### src/rtl/otter_fetch_queue_pkg.sv
// Shared OTTER fetch types and constants.
// fetch_entry_t is the {pc, ir} record that the fetch queue buffers.
package otter_fetch_queue_pkg;

  localparam int unsigned XLEN = 32;

  localparam logic [XLEN-1:0] OTTER_RESET_PC = '0;

  typedef struct packed {
    logic [XLEN-1:0] pc;
    logic [31:0]     ir;
  } fetch_entry_t;

  typedef enum logic [6:0] {
    OpLui    = 7'b0110111,
    OpAuipc  = 7'b0010111,
    OpJal    = 7'b1101111,
    OpJalr   = 7'b1100111,
    OpBranch = 7'b1100011,
    OpLoad   = 7'b0000011,
    OpStore  = 7'b0100011,
    OpImm    = 7'b0010011,
    OpReg    = 7'b0110011,
    OpSys    = 7'b1110011
  } opcode_t;

endpackage

### src/rtl/otter_fetch_queue_if.sv
// Fetch-stage bus: redirect input, instruction-memory port 1 and the decode handshake.
// master = fetch queue, slave = memory/decode side.
interface otter_fetch_queue_if #(
  parameter int unsigned Xlen  = 32,
  parameter int unsigned AddrW = 14
);
  logic            redirect;
  logic [Xlen-1:0] redirect_pc;
  logic            mem_rden1;
  logic [AddrW-1:0] mem_addr1;
  logic [31:0]     mem_dout1;
  logic            de_valid;
  logic            de_ready;
  logic [31:0]     de_ir;
  logic [Xlen-1:0] de_pc;
  logic [Xlen-1:0] de_pc_inc;

  modport master (
    input  redirect, redirect_pc, mem_dout1, de_ready,
    output mem_rden1, mem_addr1, de_valid, de_ir, de_pc, de_pc_inc
  );

  modport slave (
    output redirect, redirect_pc, mem_dout1, de_ready,
    input  mem_rden1, mem_addr1, de_valid, de_ir, de_pc, de_pc_inc
  );
endinterface

### src/rtl/otter_fetch_queue_fifo.sv
// Synchronous FIFO with power-of-two depth, naturally wrapping pointers and a
// synchronous clear that wins over push/pop.
module otter_fetch_queue_fifo #(
  parameter int unsigned Width = 64,
  parameter int unsigned Depth = 4,
  localparam int unsigned PtrW = $clog2(Depth),
  localparam int unsigned CntW = PtrW + 1
) (
  input  logic             clk_i,
  input  logic             rst_i,
  input  logic             clear_i,
  input  logic             push_i,
  input  logic [Width-1:0] data_i,
  input  logic             pop_i,
  output logic [Width-1:0] data_o,
  output logic [CntW-1:0]  count_o,
  output logic             empty_o,
  output logic             full_o
);

  logic [Width-1:0] mem_q [Depth];
  logic [PtrW-1:0]  rd_ptr_q, rd_ptr_d, wr_ptr_q, wr_ptr_d;
  logic [CntW-1:0]  count_q, count_d;

  always_comb begin
    rd_ptr_d = rd_ptr_q;
    wr_ptr_d = wr_ptr_q;
    count_d  = count_q;
    if (clear_i) begin
      rd_ptr_d = '0;
      wr_ptr_d = '0;
      count_d  = '0;
    end else begin
      if (push_i) wr_ptr_d = wr_ptr_q + PtrW'(1);
      if (pop_i)  rd_ptr_d = rd_ptr_q + PtrW'(1);
      unique case ({push_i, pop_i})
        2'b10:   count_d = count_q + CntW'(1);
        2'b01:   count_d = count_q - CntW'(1);
        default: count_d = count_q;
      endcase
    end
  end

  always_ff @(posedge clk_i) begin
    if (rst_i) begin
      rd_ptr_q <= '0;
      wr_ptr_q <= '0;
      count_q  <= '0;
    end else begin
      rd_ptr_q <= rd_ptr_d;
      wr_ptr_q <= wr_ptr_d;
      count_q  <= count_d;
    end
  end

  // Storage needs no reset; count gates every read.
  always_ff @(posedge clk_i) begin
    if (push_i && !clear_i) mem_q[wr_ptr_q] <= data_i;
  end

  assign data_o  = mem_q[rd_ptr_q];
  assign count_o = count_q;
  assign empty_o = (count_q == '0);
  assign full_o  = (count_q == CntW'(Depth));

  a_no_overflow: assert property (@(posedge clk_i) disable iff (rst_i)
    !(push_i && !pop_i && full_o && !clear_i));
  a_no_underflow: assert property (@(posedge clk_i) disable iff (rst_i)
    !(pop_i && empty_o && !clear_i));

endmodule

### src/rtl/otter_fetch_queue.sv
// OTTER instruction-fetch stage: owns the fetch PC, issues reads on memory port 1 and
// queues {pc, ir} for decode. Define OTTER_FETCH_PERF_EN to add fetch/flush counters.
module otter_fetch_queue
  import otter_fetch_queue_pkg::*;
#(
  parameter int unsigned     Xlen    = XLEN,
  parameter int unsigned     Depth   = 4,
  parameter int unsigned     AddrW   = 14,
  parameter logic [Xlen-1:0] ResetPc = Xlen'(OTTER_RESET_PC)
) (
  input  logic                clk_i,
  input  logic                rst_i,
`ifdef OTTER_FETCH_PERF_EN
  output logic [31:0]         perf_fetched_o,
  output logic [31:0]         perf_flushed_o,
`endif
  otter_fetch_queue_if.master bus
);

  localparam int unsigned PtrW   = $clog2(Depth);
  localparam int unsigned CntW   = PtrW + 1;
  localparam int unsigned EntryW = Xlen + 32;

  logic [Xlen-1:0]   fpc_q, fpc_d, inflight_pc_q, inflight_pc_d, issue_pc, de_pc;
  logic              inflight_q, inflight_d;
  logic              issue, push, pop, de_valid;
  logic              fifo_empty, fifo_full;
  logic [CntW-1:0]   count;
  logic [EntryW-1:0] head;

  // An issue reserves a queue slot, so count+inflight bounds the queue; redirect always issues.
  always_comb begin
    issue    = !rst_i && (bus.redirect || ((int'(count) + int'(inflight_q)) < int'(Depth)));
    issue_pc = bus.redirect ? (bus.redirect_pc & ~Xlen'(3)) : fpc_q;
    push     = !rst_i && !bus.redirect && inflight_q;
    de_valid = !rst_i && !bus.redirect && !fifo_empty;
    pop      = de_valid && bus.de_ready;
    fpc_d         = issue ? issue_pc + Xlen'(4) : fpc_q;
    inflight_d    = issue;
    inflight_pc_d = issue ? issue_pc : inflight_pc_q;
  end

  always_ff @(posedge clk_i) begin
    if (rst_i) begin
      fpc_q         <= ResetPc;
      inflight_q    <= 1'b0;
      inflight_pc_q <= '0;
    end else begin
      fpc_q         <= fpc_d;
      inflight_q    <= inflight_d;
      inflight_pc_q <= inflight_pc_d;
    end
  end

  otter_fetch_queue_fifo #(
    .Width (EntryW),
    .Depth (Depth)
  ) u_fifo (
    .clk_i   (clk_i),
    .rst_i   (rst_i),
    .clear_i (bus.redirect),
    .push_i  (push),
    .data_i  ({inflight_pc_q, bus.mem_dout1}),
    .pop_i   (pop),
    .data_o  (head),
    .count_o (count),
    .empty_o (fifo_empty),
    .full_o  (fifo_full)
  );

  always_comb begin
    de_pc         = de_valid ? head[EntryW-1:32] : '0;
    bus.mem_rden1 = issue;
    bus.mem_addr1 = rst_i ? '0 : issue_pc[AddrW+1:2];
    bus.de_valid  = de_valid;
    bus.de_ir     = de_valid ? head[31:0] : '0;
    bus.de_pc     = de_pc;
    bus.de_pc_inc = rst_i ? '0 : de_pc + Xlen'(4);
  end

  a_slot_reserved: assert property (@(posedge clk_i) disable iff (rst_i)
    !(push && fifo_full && !pop));

`ifdef OTTER_FETCH_PERF_EN
  logic [31:0] perf_fetched_q, perf_flushed_q;

  // Flushed counts both discarded queue entries and the dropped in-flight response.
  always_ff @(posedge clk_i) begin
    if (rst_i) begin
      perf_fetched_q <= '0;
      perf_flushed_q <= '0;
    end else begin
      if (push) perf_fetched_q <= perf_fetched_q + 32'd1;
      if (bus.redirect) perf_flushed_q <= perf_flushed_q + 32'(count) + 32'(inflight_q);
    end
  end

  assign perf_fetched_o = perf_fetched_q;
  assign perf_flushed_o = perf_flushed_q;
`endif

endmodule

### src/flat_wrapper.sv
// flat-port wrapper written by rule: the top's interface ports become plain ports
module otter_fetch_queue_flat import otter_fetch_queue_pkg::*;
#(
  parameter int unsigned     Xlen    = XLEN,
  parameter int unsigned     Depth   = 4,
  parameter int unsigned     AddrW   = 14,
  parameter logic [Xlen-1:0] ResetPc = Xlen'(OTTER_RESET_PC)
)
  (clk_i, rst_i, bus_redirect, bus_redirect_pc, bus_mem_dout1, bus_de_ready, bus_mem_rden1, bus_mem_addr1, bus_de_valid, bus_de_ir, bus_de_pc, bus_de_pc_inc);
  otter_fetch_queue_if #(.Xlen(Xlen), .AddrW(AddrW)) bus_i ();
  input  logic clk_i;
  input  logic rst_i;
  input wire logic [$bits(bus_i.redirect)-1:0] bus_redirect;
  input wire logic [$bits(bus_i.redirect_pc)-1:0] bus_redirect_pc;
  input wire logic [$bits(bus_i.mem_dout1)-1:0] bus_mem_dout1;
  input wire logic [$bits(bus_i.de_ready)-1:0] bus_de_ready;
  output wire logic [$bits(bus_i.mem_rden1)-1:0] bus_mem_rden1;
  output wire logic [$bits(bus_i.mem_addr1)-1:0] bus_mem_addr1;
  output wire logic [$bits(bus_i.de_valid)-1:0] bus_de_valid;
  output wire logic [$bits(bus_i.de_ir)-1:0] bus_de_ir;
  output wire logic [$bits(bus_i.de_pc)-1:0] bus_de_pc;
  output wire logic [$bits(bus_i.de_pc_inc)-1:0] bus_de_pc_inc;
  assign bus_i.redirect = bus_redirect;
  assign bus_i.redirect_pc = bus_redirect_pc;
  assign bus_i.mem_dout1 = bus_mem_dout1;
  assign bus_i.de_ready = bus_de_ready;
  assign bus_mem_rden1 = bus_i.mem_rden1;
  assign bus_mem_addr1 = bus_i.mem_addr1;
  assign bus_de_valid = bus_i.de_valid;
  assign bus_de_ir = bus_i.de_ir;
  assign bus_de_pc = bus_i.de_pc;
  assign bus_de_pc_inc = bus_i.de_pc_inc;
  otter_fetch_queue #(.Xlen(Xlen), .Depth(Depth), .AddrW(AddrW), .ResetPc(ResetPc)) u_core (.clk_i(clk_i), .rst_i(rst_i), .bus(bus_i));
endmodule
### config.mk
export PLATFORM = asap7
export DESIGN_NAME = otter_fetch_queue_flat
export DESIGN_NICKNAME = d
export VERILOG_FILES = /design/src/rtl/otter_fetch_queue_pkg.sv /design/src/rtl/otter_fetch_queue_if.sv /design/src/rtl/otter_fetch_queue_fifo.sv /design/src/rtl/otter_fetch_queue.sv /design/src/flat_wrapper.sv
export SDC_FILE = /design/constraint.sdc
export NUM_CORES = 1
export LEC_CHECK = 0
export BUFFER_PORTS_ARGS = -buffer_cell BUFx2_ASAP7_75t_R
export CAP_MARGIN = 25
export CORE_MARGIN = 3
export CORE_UTILIZATION = 50
export CORNER = BC
export CTS_CLUSTER_DIAMETER = 40
export DETAILED_ROUTE_END_ITERATION = 8
export PLACE_DENSITY_LB_ADDON = 0.08
export RECOVER_POWER = 25
export SLEW_MARGIN = 20
export SYNTH_ARGS = -nofsm -noshare
export SYNTH_HDL_FRONTEND = slang
export SYNTH_SLANG_ARGS = --single-unit
### constraint.sdc
# times in ps, capacitances in fF
create_clock -name clk_i -period 280 [get_ports clk_i]
set_input_delay 28 -clock clk_i [delete_from_list [all_inputs] [get_ports clk_i]]
set_output_delay 28 -clock clk_i [all_outputs]
set_load 3 [all_outputs]
# ---- After elaboration in Yosys (flattened, before gate mapping)
# Memory sizes are Yosys's and may differ from the RTL's. A register that Yosys moved wholly into a read port is not among the register bits.
# Cells that the tools add are included.
dict set report totals {
  reg_bits 72
  n_memories 1
  out_inout_bits 112
  ramBits 256
  inputBits 68
}
dict set report op_classes {
  n_lt_le_gt_ge 1
  mux 10
  eq_ne 2
  n_addsub 7
  n_reduce_logical 13
}
# name words word_bits read_ports rd_clocked_by_memory_dff wr line
set memory_table {}
lappend memory_table {u_core.u_fifo.mem_q 4 64 1 1 1 otter_fetch_queue_fifo.sv:21} ;# logic [Width-1:0] mem_q [Depth];
# op n
set ops {}
lappend ops {{2-to-1 mux 32 bit} 4}
lappend ops {{adder 32 x 3 -> 32 bit (second input constant)} 2}
lappend ops {{less-than comparator 32 x 4 -> 1 bit (second input constant)} 1}
lappend ops {{2-to-1 mux 14 bit} 1}
lappend ops {{logical AND 1 bit} 6}
lappend ops {{case mux 3 bit (2 select lines)} 1}
lappend ops {{adder 2 x 1 -> 2 bit (second input constant)} 2}
lappend ops {{adder 3 x 1 -> 4 bit} 1}
lappend ops {{2-to-1 mux 2 bit} 2}
lappend ops {{adder 3 x 1 -> 3 bit (second input constant)} 1}
lappend ops {{zero test 1 bit} 3}
lappend ops {{zero test 3 bit} 1}
lappend ops {{subtractor 3 x 1 -> 3 bit (second input constant)} 1}
lappend ops {{equality test 2 x 1 -> 1 bit (second input constant)} 1}
lappend ops {{equality test 2 bit (second input constant)} 1}
lappend ops {{2-to-1 mux 1 bit} 2}
lappend ops {{nonzero test 2 bit} 1}
lappend ops {{OR reduction 2 bit} 1}
lappend ops {{logical OR 1 bit} 1}

# ---- Longest topological paths before layout
# Gate-level depths: netlist of the first run.
dict set report logic_depth {
  ltp_word 6
  depth_mapped 10
  ltp_nobuf 7
}

# ---- Hierarchy
# A second synthesis of the first run with hierarchy kept.
dict set report hier_totals {
  cells_unflattened 1935
  hier_area_um2 245.513
}
# mod seq_area_each_um2 cells_each n_inst area_per_inst_um2
set modules_own_cells {}
lappend modules_own_cells {otter_fetch_queue_fifo 77.274 1366 1 177.453}
lappend modules_own_cells {otter_fetch_queue 17.788 569 1 68.059}

# ---- Worst setup path after synthesis of the first run
# No wires, ideal clock.
dict set report synth_path {
  path_type {register -> output}
  from {register with a tool-made name}
  to {output port bus_de_pc_inc[31]}
  arrival_time_ps 242.9
  path_stages_with_launch 10
  setup_slack_ps 9.1
  path_cell_list {DFFHQNx1 -> BUFx3 -> BUFx3 -> OA211x2 -> OA222x2 -> AND4x1 -> AND3x1 -> BUFx3 -> AND3x1 -> XOR2x1}
}
# item line
set synth_rtl {}
lappend synth_rtl {{end, declared} flat_wrapper.sv:22} ;# output wire logic [$bits(bus_i.de_pc_inc)-1:0] bus_de_pc_inc;

==> impl_metrics.csv, run 1 <==
group,metric,value,unit
synth,avgSynthCellArea,0.1260,um2
synth,async_flop_share,0,
synth,ys_seq_area_frac,0.3925,
worst_setup_path,crit_top_cell,"BUFx12f",
cts,h-tree-depth,1,
power_and_ir_drop,p_per_area,16450,nW/um2
placement,port_buffers,173,
detailed_routing,detail-route-antenna-nets,0,
floorplanning,die-width,27.74,um
synth,ys_top_cells_by_area,"DFFHQNx1 (39%), NAND2x1 (9.1%), OA211x2 (6.7%), OA21x2 (6.3%), AND2x2 (6.1%)",
cts,cts_buffer_depth,3,
worst_setup_path,r2r-start,"u_core.inflight_q$_SDFF_PP0_",
detailed_routing,dr.first_iter.drc_count,390,
sta,fin_crit,362.5,ps
global_route,grt_util_m3,0.1718,
global_route,busiest_layer,"M2",
cts,path_clk_slew,17,ps
global_route,grt_first_pass_wirelength,8.469,mm
placement,placedCellCount,2173,
power_and_ir_drop,vdd_drop_max,10320,uV
cts,cts-root-buf,"BUFx8",
synth,synth_comb_area_leader,"compound AO/OA/AOI/OAI gates",
worst_setup_path,cp.required,252,ps
sta,finalClockSkew,6.841,ps
cts,insertion_delay,68,ps
global_route,grt_max_degree,53,
sta,worst_slack,-82.50,ps
worst_hold_path,hold_class,"in -> reg",
final_layout,fill_cells,2457,
detailed_routing,via_per_inst,7.167,
floorplanning,core,463.0,um2
synth,netlist-cell-type-count,45,
detailed_routing,drtPass1Iterations,4,
worst_setup_path,cp_slowest_cell,"DFFHQNx3",
final_layout,area_delta_synth_final,19.41,%
synth,yosys.area_share.simple,0.2526,
final_layout,drive_above_1_share,0.4736,
detailed_routing,wirelength,5.561,mm
synth,netlist_area,236.2,um2
status,violations,"setup timing",
sta,max_slew_margin,0.3655,
worst_setup_path,critPathMaxStageDelay,53,ps
worst_setup_path,cp_cell_sequence,"BUFx12f -> BUFx12f -> NAND2x2 -> OA211x2 -> OA21x2 -> AND5x2 -> AND3x4 -> AND3x1 -> XOR2x1 -> BUFx3",
sta,fin_crit_sh,1.295,
floorplanning,io_pins,180,
worst_setup_path,crit_buf_inv,3,
power_and_ir_drop,power.total,4.639,mW
flow_run,cap_violations,0,
floorplanning,start_util,0.5102,
synth,synth-seq-cells,318,
sta,report.final.slew_viol_count,0,
cts,cts_tree,"done",
synth,synthXorXnorAreaFrac,0.02333,
final_layout,fin_cells,2371,
power_and_ir_drop,p_leak,205.5,nW
worst_setup_path,crit_arrival,335,ps
cts,clock-sinks,318,
worst_setup_path,cp_top_family,"simple AND/OR/NAND/NOR gates",
worst_setup_path,criticalPathCategory,"reg -> out",
synth,synth_compound_gate_area_share,0.2537,
worst_setup_path,cp-end-kind,"output port",
detailed_routing,avgRoutedWirePerCell,2.345,um
synth,synth_fa_ha_area_frac,0,
cts,cts_buffers,18,
global_route,grt_pass1_vias,15620,
global_route,grt_overflow,0,
detailed_routing,route.vias.total,16990,
global_route,grtUsagem4,0.02503,
sta,fmax,2.759,GHz
worst_setup_path,crit_fanout,8,
floorplanning,num_rows,79,
floorplanning,fp.dieH,27.74,um
detailed_routing,route.detailed.drc,0,
synth,yosysWarnings,1,
global_route,gr-usage-m2,0.1912,
sta,rsz0062_at_grt,"true",
placement,dp_slack,-18.39,ps
final_layout,fin_nets,2269,
placement,hpwlAfterDp,3.815,mm
worst_hold_path,min_from,"bus_mem_dout1[11]",
sta,hold_viol_final,0,
synth,synthDominantCellAreaShare,0.3925,
worst_setup_path,cp-start-kind,"register",
placement,globalplace.congestion,0.5497,
status,status,"finished with violations",
global_route,grtUsageTotal,0.08366,
synth,ys.flop_type,"DFFHQNx1",
synth,synth_top_cell_by_area,"DFFHQNx1",
synth,syn-instance-count,1875,
sta,tightest_slew,203.1,ps
sta,setup_viol,81,
final_layout,antenna_cells,0,
floorplanning,dieArea,769.2,um2
[per-stage QoR]
| step | instance area, um2 | util | hold slack, ps | setup TNS [ps] |
|---|---|---|---|---|
| after floorplan | 236.4 | - | 31.58 | 0 |
| after global placement | 253.6 | 0.5476 | 35.47 | -144.3 |
| after detailed placement | 253.6 | 0.5476 | 35.54 | -192.7 |
| after CTS | 280.3 | 0.6055 | 0.1458 | -2524 |
| after global routing | 282.1 | 0.6092 | 1.698 | -3286 |
| final | 282.1 | 0.6092 | 2.847 | -2898 |
[placed cells by master (no fill, tap or decap), types with 5 or more instances in the layout]
cell,n
OAI22x1,7
NAND2x2,13
INVx1,145
OR4x1,10
BUFx12f,13
OAI21x1,29
NAND2x1,232
AO211x2,8
OA211x2,136
AO21x1,158
BUFx3,97
OR3x1,40
BUFx6f,54
AOI21x1,50
AND3x1,23
AND2x2,154
OA21x2,145
XOR2x2,13
AND3x4,6
DFFHQNx1,317
OR2x2,35
AO21x2,6
AOI22x1,5
AND4x1,16
XNOR2x2,17
AND2x4,11
NOR2x1,108
BUFx4f,7
BUFx16f,17
BUFx2,286
[layer usage]
layer	wire, um	part of all wire
M2	2250	0.40
M3	2660	0.48
M4	480	0.086
M5	169	0.030
M6	0	0
M7	0	0
[cells in the mapped netlist, types with 3 or more instances]
library cell  instances
DFFHQNx1            318
NAND2x1             245
AND2x2              165
AO21x1              164
INVx1               147
OA21x2              145
OA211x2             136
BUFx2               131
NOR2x1              108
AOI21x1              50
OR3x1                40
OR2x2                35
OAI21x1              29
AND3x1               27
AND4x1               17
XNOR2x2              17
BUFx3                15
XOR2x2               13
OR4x1                10
AO211x2               8
OAI22x1               7
AOI22x1               5
BUFx6f                5
AO22x1                4
NAND3x1               4
XOR2x1                4
AND5x1                3
AO32x1                3
[area by class of cell]
class	instances	area, um2	share of cell area
multi-input combinational	1256	127.4	0.4516
sequential	318	92.76	0.3289
timing repair buffer	455	41.49	0.1471
clock buffer	29	8.136	0.02884
inverter	148	6.532	0.02316
tap	158	4.607	0.01633
clock inverter	3	0.9914	0.003515
tie	4	0.1750	0.0006203
[where the power goes]
group          internal [mW]  switching [mW]  total (mW)
Combinational          0.579           0.376       0.955
Clock                  0.829           0.635        1.46
Sequential              2.04           0.178        2.22
[sequential cells by signal, summed over array words and instances, names as in the netlist, named ones only]
name	cells
u_core.u_fifo.rd_ptr_q	2
u_core.inflight_pc_q	30
u_core.u_fifo.count_o	3
u_core.inflight_q	1
u_core.u_fifo.mem_q	248
u_core.u_fifo.wr_ptr_q	2
u_core.fpc_q	30
[what timing repair did]
| action | 4_1_cts | 5_1_grt |
|---|---|---|
| cloned | 10 | 2 |
| setup buffers | 8 | 9 |
| gates resized for setup | 140 | 36 |
| pin swaps | 27 | 5 |
| hold endpoints to repair | 142 | 0 |
| setup endpoints to repair | 82 | 89 |
| hold buffers | 137 | 0 |
[tightest hold or removal path, delay by kind of cell]
family / cells / cell delay (ps)
AOI/OAI and AO/OA: 1 / 16
buffers and inverters: 3 / 38
[worst paths after layout]
kind	slack (ps)	cells past startpoint	end
hold / removal	3	4	u_core.u_fifo.mem_q[1][11]$_DFFE_PP_
setup / recovery	-82	10	bus_de_pc_inc[31]
hold reg to reg	36	1	u_core.fpc_q[5]$_SDFFE_PP0P_
setup reg to reg	0.9	5	u_core.u_fifo.mem_q[2][35]$_DFFE_PP_
[logic make-up (layout without fill, tap and decap cells)]
| family | count (synthesis) | count (layout) |
|---|---|---|
| other cells | 1 | 4 |
| simple gates | 664 | 664 |
| xor+xnor | 34 | 34 |
| flops | 318 | 318 |
| compound gates | 558 | 558 |
| buf+inv | 300 | 635 |
Power figures use the tool's default switching activity.
==> run 2, diff against run 1 <==
--- a/config.mk
+++ b/config.mk
@@ -5,7 +5,7 @@
 export SDC_FILE = /design/constraint.sdc
 export NUM_CORES = 1
 export LEC_CHECK = 0
-export BUFFER_PORTS_ARGS = -buffer_cell BUFx2_ASAP7_75t_R
+export BUFFER_PORTS_ARGS = -buffer_cell BUFx3_ASAP7_75t_R
 export CAP_MARGIN = 25
 export CORE_MARGIN = 3
 export CORE_UTILIZATION = 50
==> constraint.sdc (replaced) <==
# times in ps, capacitances in fF
create_clock -name clk_i -period 470 [get_ports clk_i]
set_input_delay 47 -clock clk_i [delete_from_list [all_inputs] [get_ports clk_i]]
set_output_delay 47 -clock clk_i [all_outputs]
set_load 3 [all_outputs]
==> run 2 against run 1 <==
Net effect: clock skew increased by 1.0 ps; non-clock buffer count decreased by 223; sequential cell count unchanged; design area decreased by 9.0%; combinational power decreased by 47%; global-route usage decreased by 0.54 points; critical path type unchanged; clock-buffer cell count decreased by 2; sequential share of layout area increased by 3.3 points; the run now ends clean; sequential power decreased by 41%.
==> impl_metrics.csv, run 2 (synthesized netlist as in run 1, its figures left out) <==
group,metric,value,unit
global_route,grt_overflow,0,
worst_hold_path,hold_class,"in -> reg",
final_layout,final_common_cell,"DFFHQNx1",
sta,finalClockSkew,7.876,ps
detailed_routing,avgRoutedWirePerCell,2.430,um
worst_setup_path,crit_arrival,419,ps
floorplanning,fp.dieH,27.74,um
power_and_ir_drop,switching_share,0.2568,
cts,cts-root-buf,"BUFx8",
placement,port_buffers,173,
final_layout,reg_top3,"u_core.u_fifo.mem_q (248), u_core.fpc_q (30), u_core.inflight_pc_q (30)",
sta,rsz0062_at_grt,"false",
power_and_ir_drop,p_per_area,10180,nW/um2
final_layout,drive_above_1_share,0.4004,
detailed_routing,via_per_inst,7.432,
detailed_routing,detail-route-antenna-nets,0,
cts,h-tree-depth,1,
power_and_ir_drop,seq_power_share,0.506,
detailed_routing,wirelength,5.215,mm
global_route,grt_first_pass_wirelength,7.912,mm
sta,tightest_slew,270.3,ps
cts,cts_buffer_depth,3,
worst_setup_path,crit_fanout,102,
power_and_ir_drop,comb_power_share,0.192,
power_and_ir_drop,switchingPower,670.6,uW
sta,fmax,2.146,GHz
global_route,grtUsageTotal,0.07825,
sta,report.final.slew_viol_count,0,
sta,max_slew_margin,0.1553,
floorplanning,die-width,27.74,um
cts,cts_buffers,18,
worst_setup_path,cp-start-kind,"register",
cts,cts_setup_buffers,0,
global_route,grt_pass1_vias,14340,
sta,fin_crit,465.9,ps
detailed_routing,dr.first_iter.drc_count,385,
floorplanning,core,463.0,um2
worst_setup_path,cp.required,423,ps
placement,globalplace.congestion,0.5374,
power_and_ir_drop,p_leak,175.5,nW
flow_run,cap_violations,0,
worst_setup_path,cp_cell_sequence,"BUFx6f -> NAND2x1 -> OA211x2 -> OA222x2 -> AND4x1 -> AND3x1 -> AND3x1 -> XOR2x1 -> BUFx3",
power_and_ir_drop,power_frac_clock,0.302,
worst_setup_path,critPathMaxStageDelay,53,ps
cts,insertion_delay,69,ps
final_layout,mostFrequentLayoutCells,"DFFHQNx1 (317), NAND2x1 (245), BUFx3 (177), AND2x2 (165), AO21x1 (164)",
worst_setup_path,cp_slowest_cell,"DFFHQNx3",
cts,cts_tree,"done",
power_and_ir_drop,vdd_drop_max,5997,uV
final_layout,fin_nets,2046,
detailed_routing,drtPass1Iterations,4,
sta,fin_setup_tns,0,ps
sta,setup_viol,0,
floorplanning,start_util,0.5102,
status,status,"completed",
placement,hpwlAfterDp,3.584,mm
final_layout,top_register,"u_core.u_fifo.mem_q",
final_layout,area_delta_synth_final,8.629,%
sta,fin_crit_sh,0.9912,
worst_setup_path,crit_top_cell,"AND3x1",
sta,hold_viol_final,0,
cts,clock-sinks,318,
floorplanning,io_pins,180,
floorplanning,num_rows,79,
worst_setup_path,criticalPathCategory,"reg -> out",
detailed_routing,route.vias.total,15950,
worst_setup_path,crit_buf_inv,2,
power_and_ir_drop,power.total,2.612,mW
worst_setup_path,cp-end-kind,"output port",
final_layout,antenna_cells,0,
floorplanning,dieArea,769.2,um2
worst_setup_path,cp_top_family,"simple AND/OR/NAND/NOR gates",
detailed_routing,route.detailed.drc,0,
final_layout,largest_reg_flops,248,
global_route,grt_max_degree,103,
power_and_ir_drop,p_int,1.941,mW
cts,path_clk_slew,15,ps
[run 2: cell count changes in the layout (fill, tap and decap cells not counted), moves of 6 or more]
cell	delta
BUFx4f	-6
BUFx12f	-13
AO21x1	+6
BUFx2	-234
AND2x2	+11
AO21x2	-6
BUFx3	+80
NAND2x1	+13
NAND2x2	-13
BUFx6f	-49
AND2x4	-11
[run 2: final timing paths]
| path | start | end | slack [ps] | cells past startpoint |
|---|---|---|---|---|
| setup / recovery | register | bus_de_pc_inc[31] | 4 | 9 |
| hold / removal | bus_redirect_pc[22] | u_core.inflight_pc_q[22]$_SDFFE_PP0P_ | 7 | 4 |
| setup reg to reg | u_core.u_fifo.wr_ptr_q[1]$_SDFFE_PP0P_ | u_core.u_fifo.mem_q[0][31]$_DFFE_PP_ | 115 | 4 |
| hold reg to reg | u_core.fpc_q[5]$_SDFFE_PP0P_ | u_core.fpc_q[5]$_SDFFE_PP0P_ | 36 | 1 |
[run 2: final cells by class]
class                   instances  area [um2]
fillers                      2458       206.4
multi-input cells            1256       125.2
flip-flops and latches        318       92.76
repair buffers                232       19.86
clock buffers                  27       7.086
inverters                     148       6.503
well taps                     158       4.607
clock inverters                 3      0.4666
tie cells                       4      0.1750
[run 2: routing by layer]
metal	GRT usage	routed length, um
M2	0.1824	2143
M3	0.1545	2409
M4	0.02627	481
M5	0.01680	180
M6	0	0
M7	0	0
[run 2: power groups by stage]
stage               Clock (mW)  Combinational, mW  Sequential [mW]
detailed placement           0              0.495             1.35
global route             0.824              0.528             1.33
floorplan                    0              0.437             1.34
global placement             0              0.491             1.35
finish                   0.788              0.503             1.32
CTS                      0.797              0.504             1.32
[run 2: repair_timing]
| item | in CTS | in global routing |
|---|---|---|
| endpoints found under the setup margin | 0 | 0 |
| gates resized for setup | 0 | 0 |
| hold endpoints to repair | 98 | 0 |
| hold buffers | 34 | 0 |
[run 2: tightest hold or removal path, delay by kind of cell]
kind | cells | cell delay [ps]
AO/OA/AOI/OAI | 2 | 17
buffers and inverters | 2 | 23
[run 2: metrics by stage]
step                hold WS [ps]  instance area, um2  setup slack, ps    util  cells
floorplan                  34.12               236.4            178.2       -   1878
finish                     7.408               256.6            4.117  0.5542   2146
detailed placement         35.23               247.0            107.3  0.5335   2082
CTS                       0.3253               257.0            35.07  0.5551   2146
global route               2.366               256.6            17.77  0.5542   2146
global placement           35.13               247.0            105.0  0.5335   2082
==> run 3, diff against run 2 <==
==> constraint.sdc (replaced) <==
# times in ps, capacitances in fF
create_clock -name clk_i -period 470 [get_ports clk_i]
set_input_delay 94 -clock clk_i [delete_from_list [all_inputs] [get_ports clk_i]]
set_output_delay 94 -clock clk_i [all_outputs]
set_load 3 [all_outputs]
==> run 3 against run 2 <==
Net effect: clock-buffer cell count increased by 1; total power fell by 1.1%; non-clock buffer count down 31; sequential share of layout area rose by 0.30 points; largest cell class unchanged; setup slack better by 11 ps; hold slack gained 28 ps; critical path type unchanged.
==> impl_metrics.csv, run 3 (synthesized netlist as in run 1, its figures left out) <==
group,metric,value,unit
detailed_routing,detail-route-antenna-nets,0,
cts,insertion_delay,68,ps
final_layout,top_register,"u_core.u_fifo.mem_q",
worst_setup_path,crit_top_cell,"OA211x2",
global_route,grt_pass1_vias,14240,
final_layout,drive_above_1_share,0.3919,
final_layout,antenna_cells,0,
final_layout,final_common_cell,"DFFHQNx1",
sta,report.final.slew_viol_count,0,
cts,cts_buffer_depth,3,
detailed_routing,route.detailed.drc,0,
worst_hold_path,hold-path-endpoint,"u_core.fpc_q[5]$_SDFFE_PP0P_",
worst_setup_path,cp_top_family,"compound AO/OA/AOI/OAI gates",
worst_setup_path,r2r-start,"u_core.inflight_q$_SDFF_PP0_",
worst_setup_path,r2r-end,"u_core.u_fifo.mem_q[3][29]$_DFFE_PP_",
worst_setup_path,criticalPathCategory,"reg -> out",
detailed_routing,avgRoutedWirePerCell,2.464,um
final_layout,area_delta_synth_final,7.740,%
final_layout,multi_input_area,125.2,um2
cts,clock-sinks,318,
floorplanning,num_rows,79,
status,status,"completed",
cts,cts_buffers,18,
sta,fin_crit_sh,0.9688,
sta,holdWs,35.52,ps
power_and_ir_drop,vdd_drop_max,6578,uV
cts,cts-root-buf,"BUFx8",
cts,hold_buffers,0,
placement,port_buffers,173,
cts,h-tree-depth,1,
sta,finalClockSkew,6.112,ps
sta,fin_setup_tns,0,ps
global_route,grtUsageTotal,0.07773,
sta,max_slew_margin,0.2593,
cts,path_clk_slew,14,ps
worst_setup_path,rr_worst_depth,5,
worst_setup_path,cp-end-kind,"output port",
floorplanning,io_pins,180,
placement,globalplace.congestion,0.5313,
cts,cts_tree,"done",
power_and_ir_drop,p_leak,175.4,nW
worst_hold_path,min_from,"u_core.fpc_q[5]$_SDFFE_PP0P_",
worst_setup_path,cp.required,376,ps
sta,fmax,2.196,GHz
final_layout,largest_reg_flops,248,
worst_setup_path,crit_buf_inv,2,
final_layout,reg_top3,"u_core.u_fifo.mem_q (248), u_core.fpc_q (30), u_core.inflight_pc_q (30)",
sta,tightest_slew,237.0,ps
worst_setup_path,cp_cell_sequence,"BUFx5 -> OA211x2 -> OR2x2 -> OA211x2 -> AND3x1 -> NAND2x1 -> XNOR2x2 -> BUFx3",
detailed_routing,via_per_inst,7.504,
worst_hold_path,hold_class,"reg -> reg",
worst_setup_path,cp_slowest_cell,"OA211x2",
final_layout,fin_nets,2015,
worst_hold_path,hold_path_depth,1,
floorplanning,dieArea,769.2,um2
sta,fin_crit,455.4,ps
flow_run,cap_violations,0,
worst_setup_path,cp-start-kind,"register",
global_route,grt_overflow,0,
final_layout,regArea,92.76,um2
floorplanning,start_util,0.5102,
power_and_ir_drop,p_per_area,10150,nW/um2
detailed_routing,wirelength,5.211,mm
final_layout,final_util,0.5497,
placement,hpwlAfterDp,3.541,mm
final_layout,fill_cells,2483,
detailed_routing,dr.first_iter.drc_count,306,
sta,rsz0062_at_grt,"false",
floorplanning,core,463.0,um2
global_route,grt_first_pass_wirelength,7.847,mm
detailed_routing,route.vias.total,15870,
floorplanning,die-width,27.74,um
final_layout,mostFrequentLayoutCells,"DFFHQNx1 (317), NAND2x1 (245), BUFx3 (182), AND2x2 (165), AO21x1 (164)",
detailed_routing,drtPass1Iterations,4,
worst_setup_path,regToRegSetupSlack,141,ps
floorplanning,fp.dieH,27.74,um
worst_setup_path,cp_num_cells,8,
sta,hold_viol_final,0,
worst_setup_path,critPathMaxStageDelay,48,ps
worst_setup_path,crit_fanout,62,
sta,setup_viol,0,
worst_setup_path,crit_arrival,361,ps
global_route,grt_max_degree,93,
run 3: cell count changes in the layout (fill, tap and decap cells not counted):
| cell | previous run | this run |
|---|---|---|
| BUFx12f | 0 | 2 |
| BUFx4f | 1 | 7 |
| BUFx24 | 0 | 1 |
| AND3x2 | 1 | 2 |
| INVx4 | 0 | 1 |
| CKINVDCx5p33 | 1 | 0 |
| BUFx5 | 0 | 1 |
| AND3x1 | 27 | 26 |
| INVx3 | 3 | 2 |
| BUFx12 | 5 | 0 |
| NOR2x1 | 107 | 106 |
| BUFx3 | 177 | 182 |
| BUFx2 | 52 | 12 |
| NOR2x2 | 2 | 3 |
run 3: timing repair:
action                                  CTS  global route
gates cloned                              0             1
resized for setup                         6             6
pin swaps                                 0             0
setup buffers                             0             3
endpoints found under the setup margin   10            11
run 3: stage by stage:
| step | instance area [um2] | worst slack, ps | power (mW) | cells |
|---|---|---|---|---|
| floorplan | 236.4 | 84.20 | 1.780 | 1878 |
| global placement | 247.0 | 46.08 | 1.843 | 2081 |
| detailed placement | 247.0 | 42.74 | 1.848 | 2081 |
| CTS | 254.2 | 1.602 | 2.595 | 2111 |
| global route | 254.5 | 3.662 | 2.650 | 2115 |
| finish | 254.5 | 14.64 | 2.582 | 2115 |
run 3: how the worst max path moves through the flow:
stage | end | slack [ps]
floorplan | bus_de_pc_inc[24] | 84
global placement | bus_de_pc_inc[26] | 46
detailed placement | bus_de_pc_inc[26] | 43
CTS | bus_de_pc_inc[31] | 2
global route | bus_de_pc_inc[21] | 4
finish | bus_de_pc_inc[21] | 15
run 3: where the power goes:
group | internal [mW] | switching (mW)
sequential | 1.22 | 0.103
combinational | 0.294 | 0.203
clock | 0.406 | 0.358
run 3: per-layer routing:
layer  part of all wire  GRT usage  routed length, um
M2                 0.41     0.1796               2144
M3                 0.46     0.1525               2378
M4                0.091    0.02667                473
M5                0.041    0.01921                215
M6                    0          0                  0
M7                    0          0                  0
run 3: final cells by class:
cell class | instances | share of cell area
multi-input combinational | 1256 | 0.4920
clock buffer | 28 | 0.02727
tie | 4 | 0.0006874
tap | 158 | 0.01810
clock inverter | 2 | 0.0005729
sequential | 318 | 0.3645
inverter | 148 | 0.02561
timing repair buffer | 201 | 0.07126
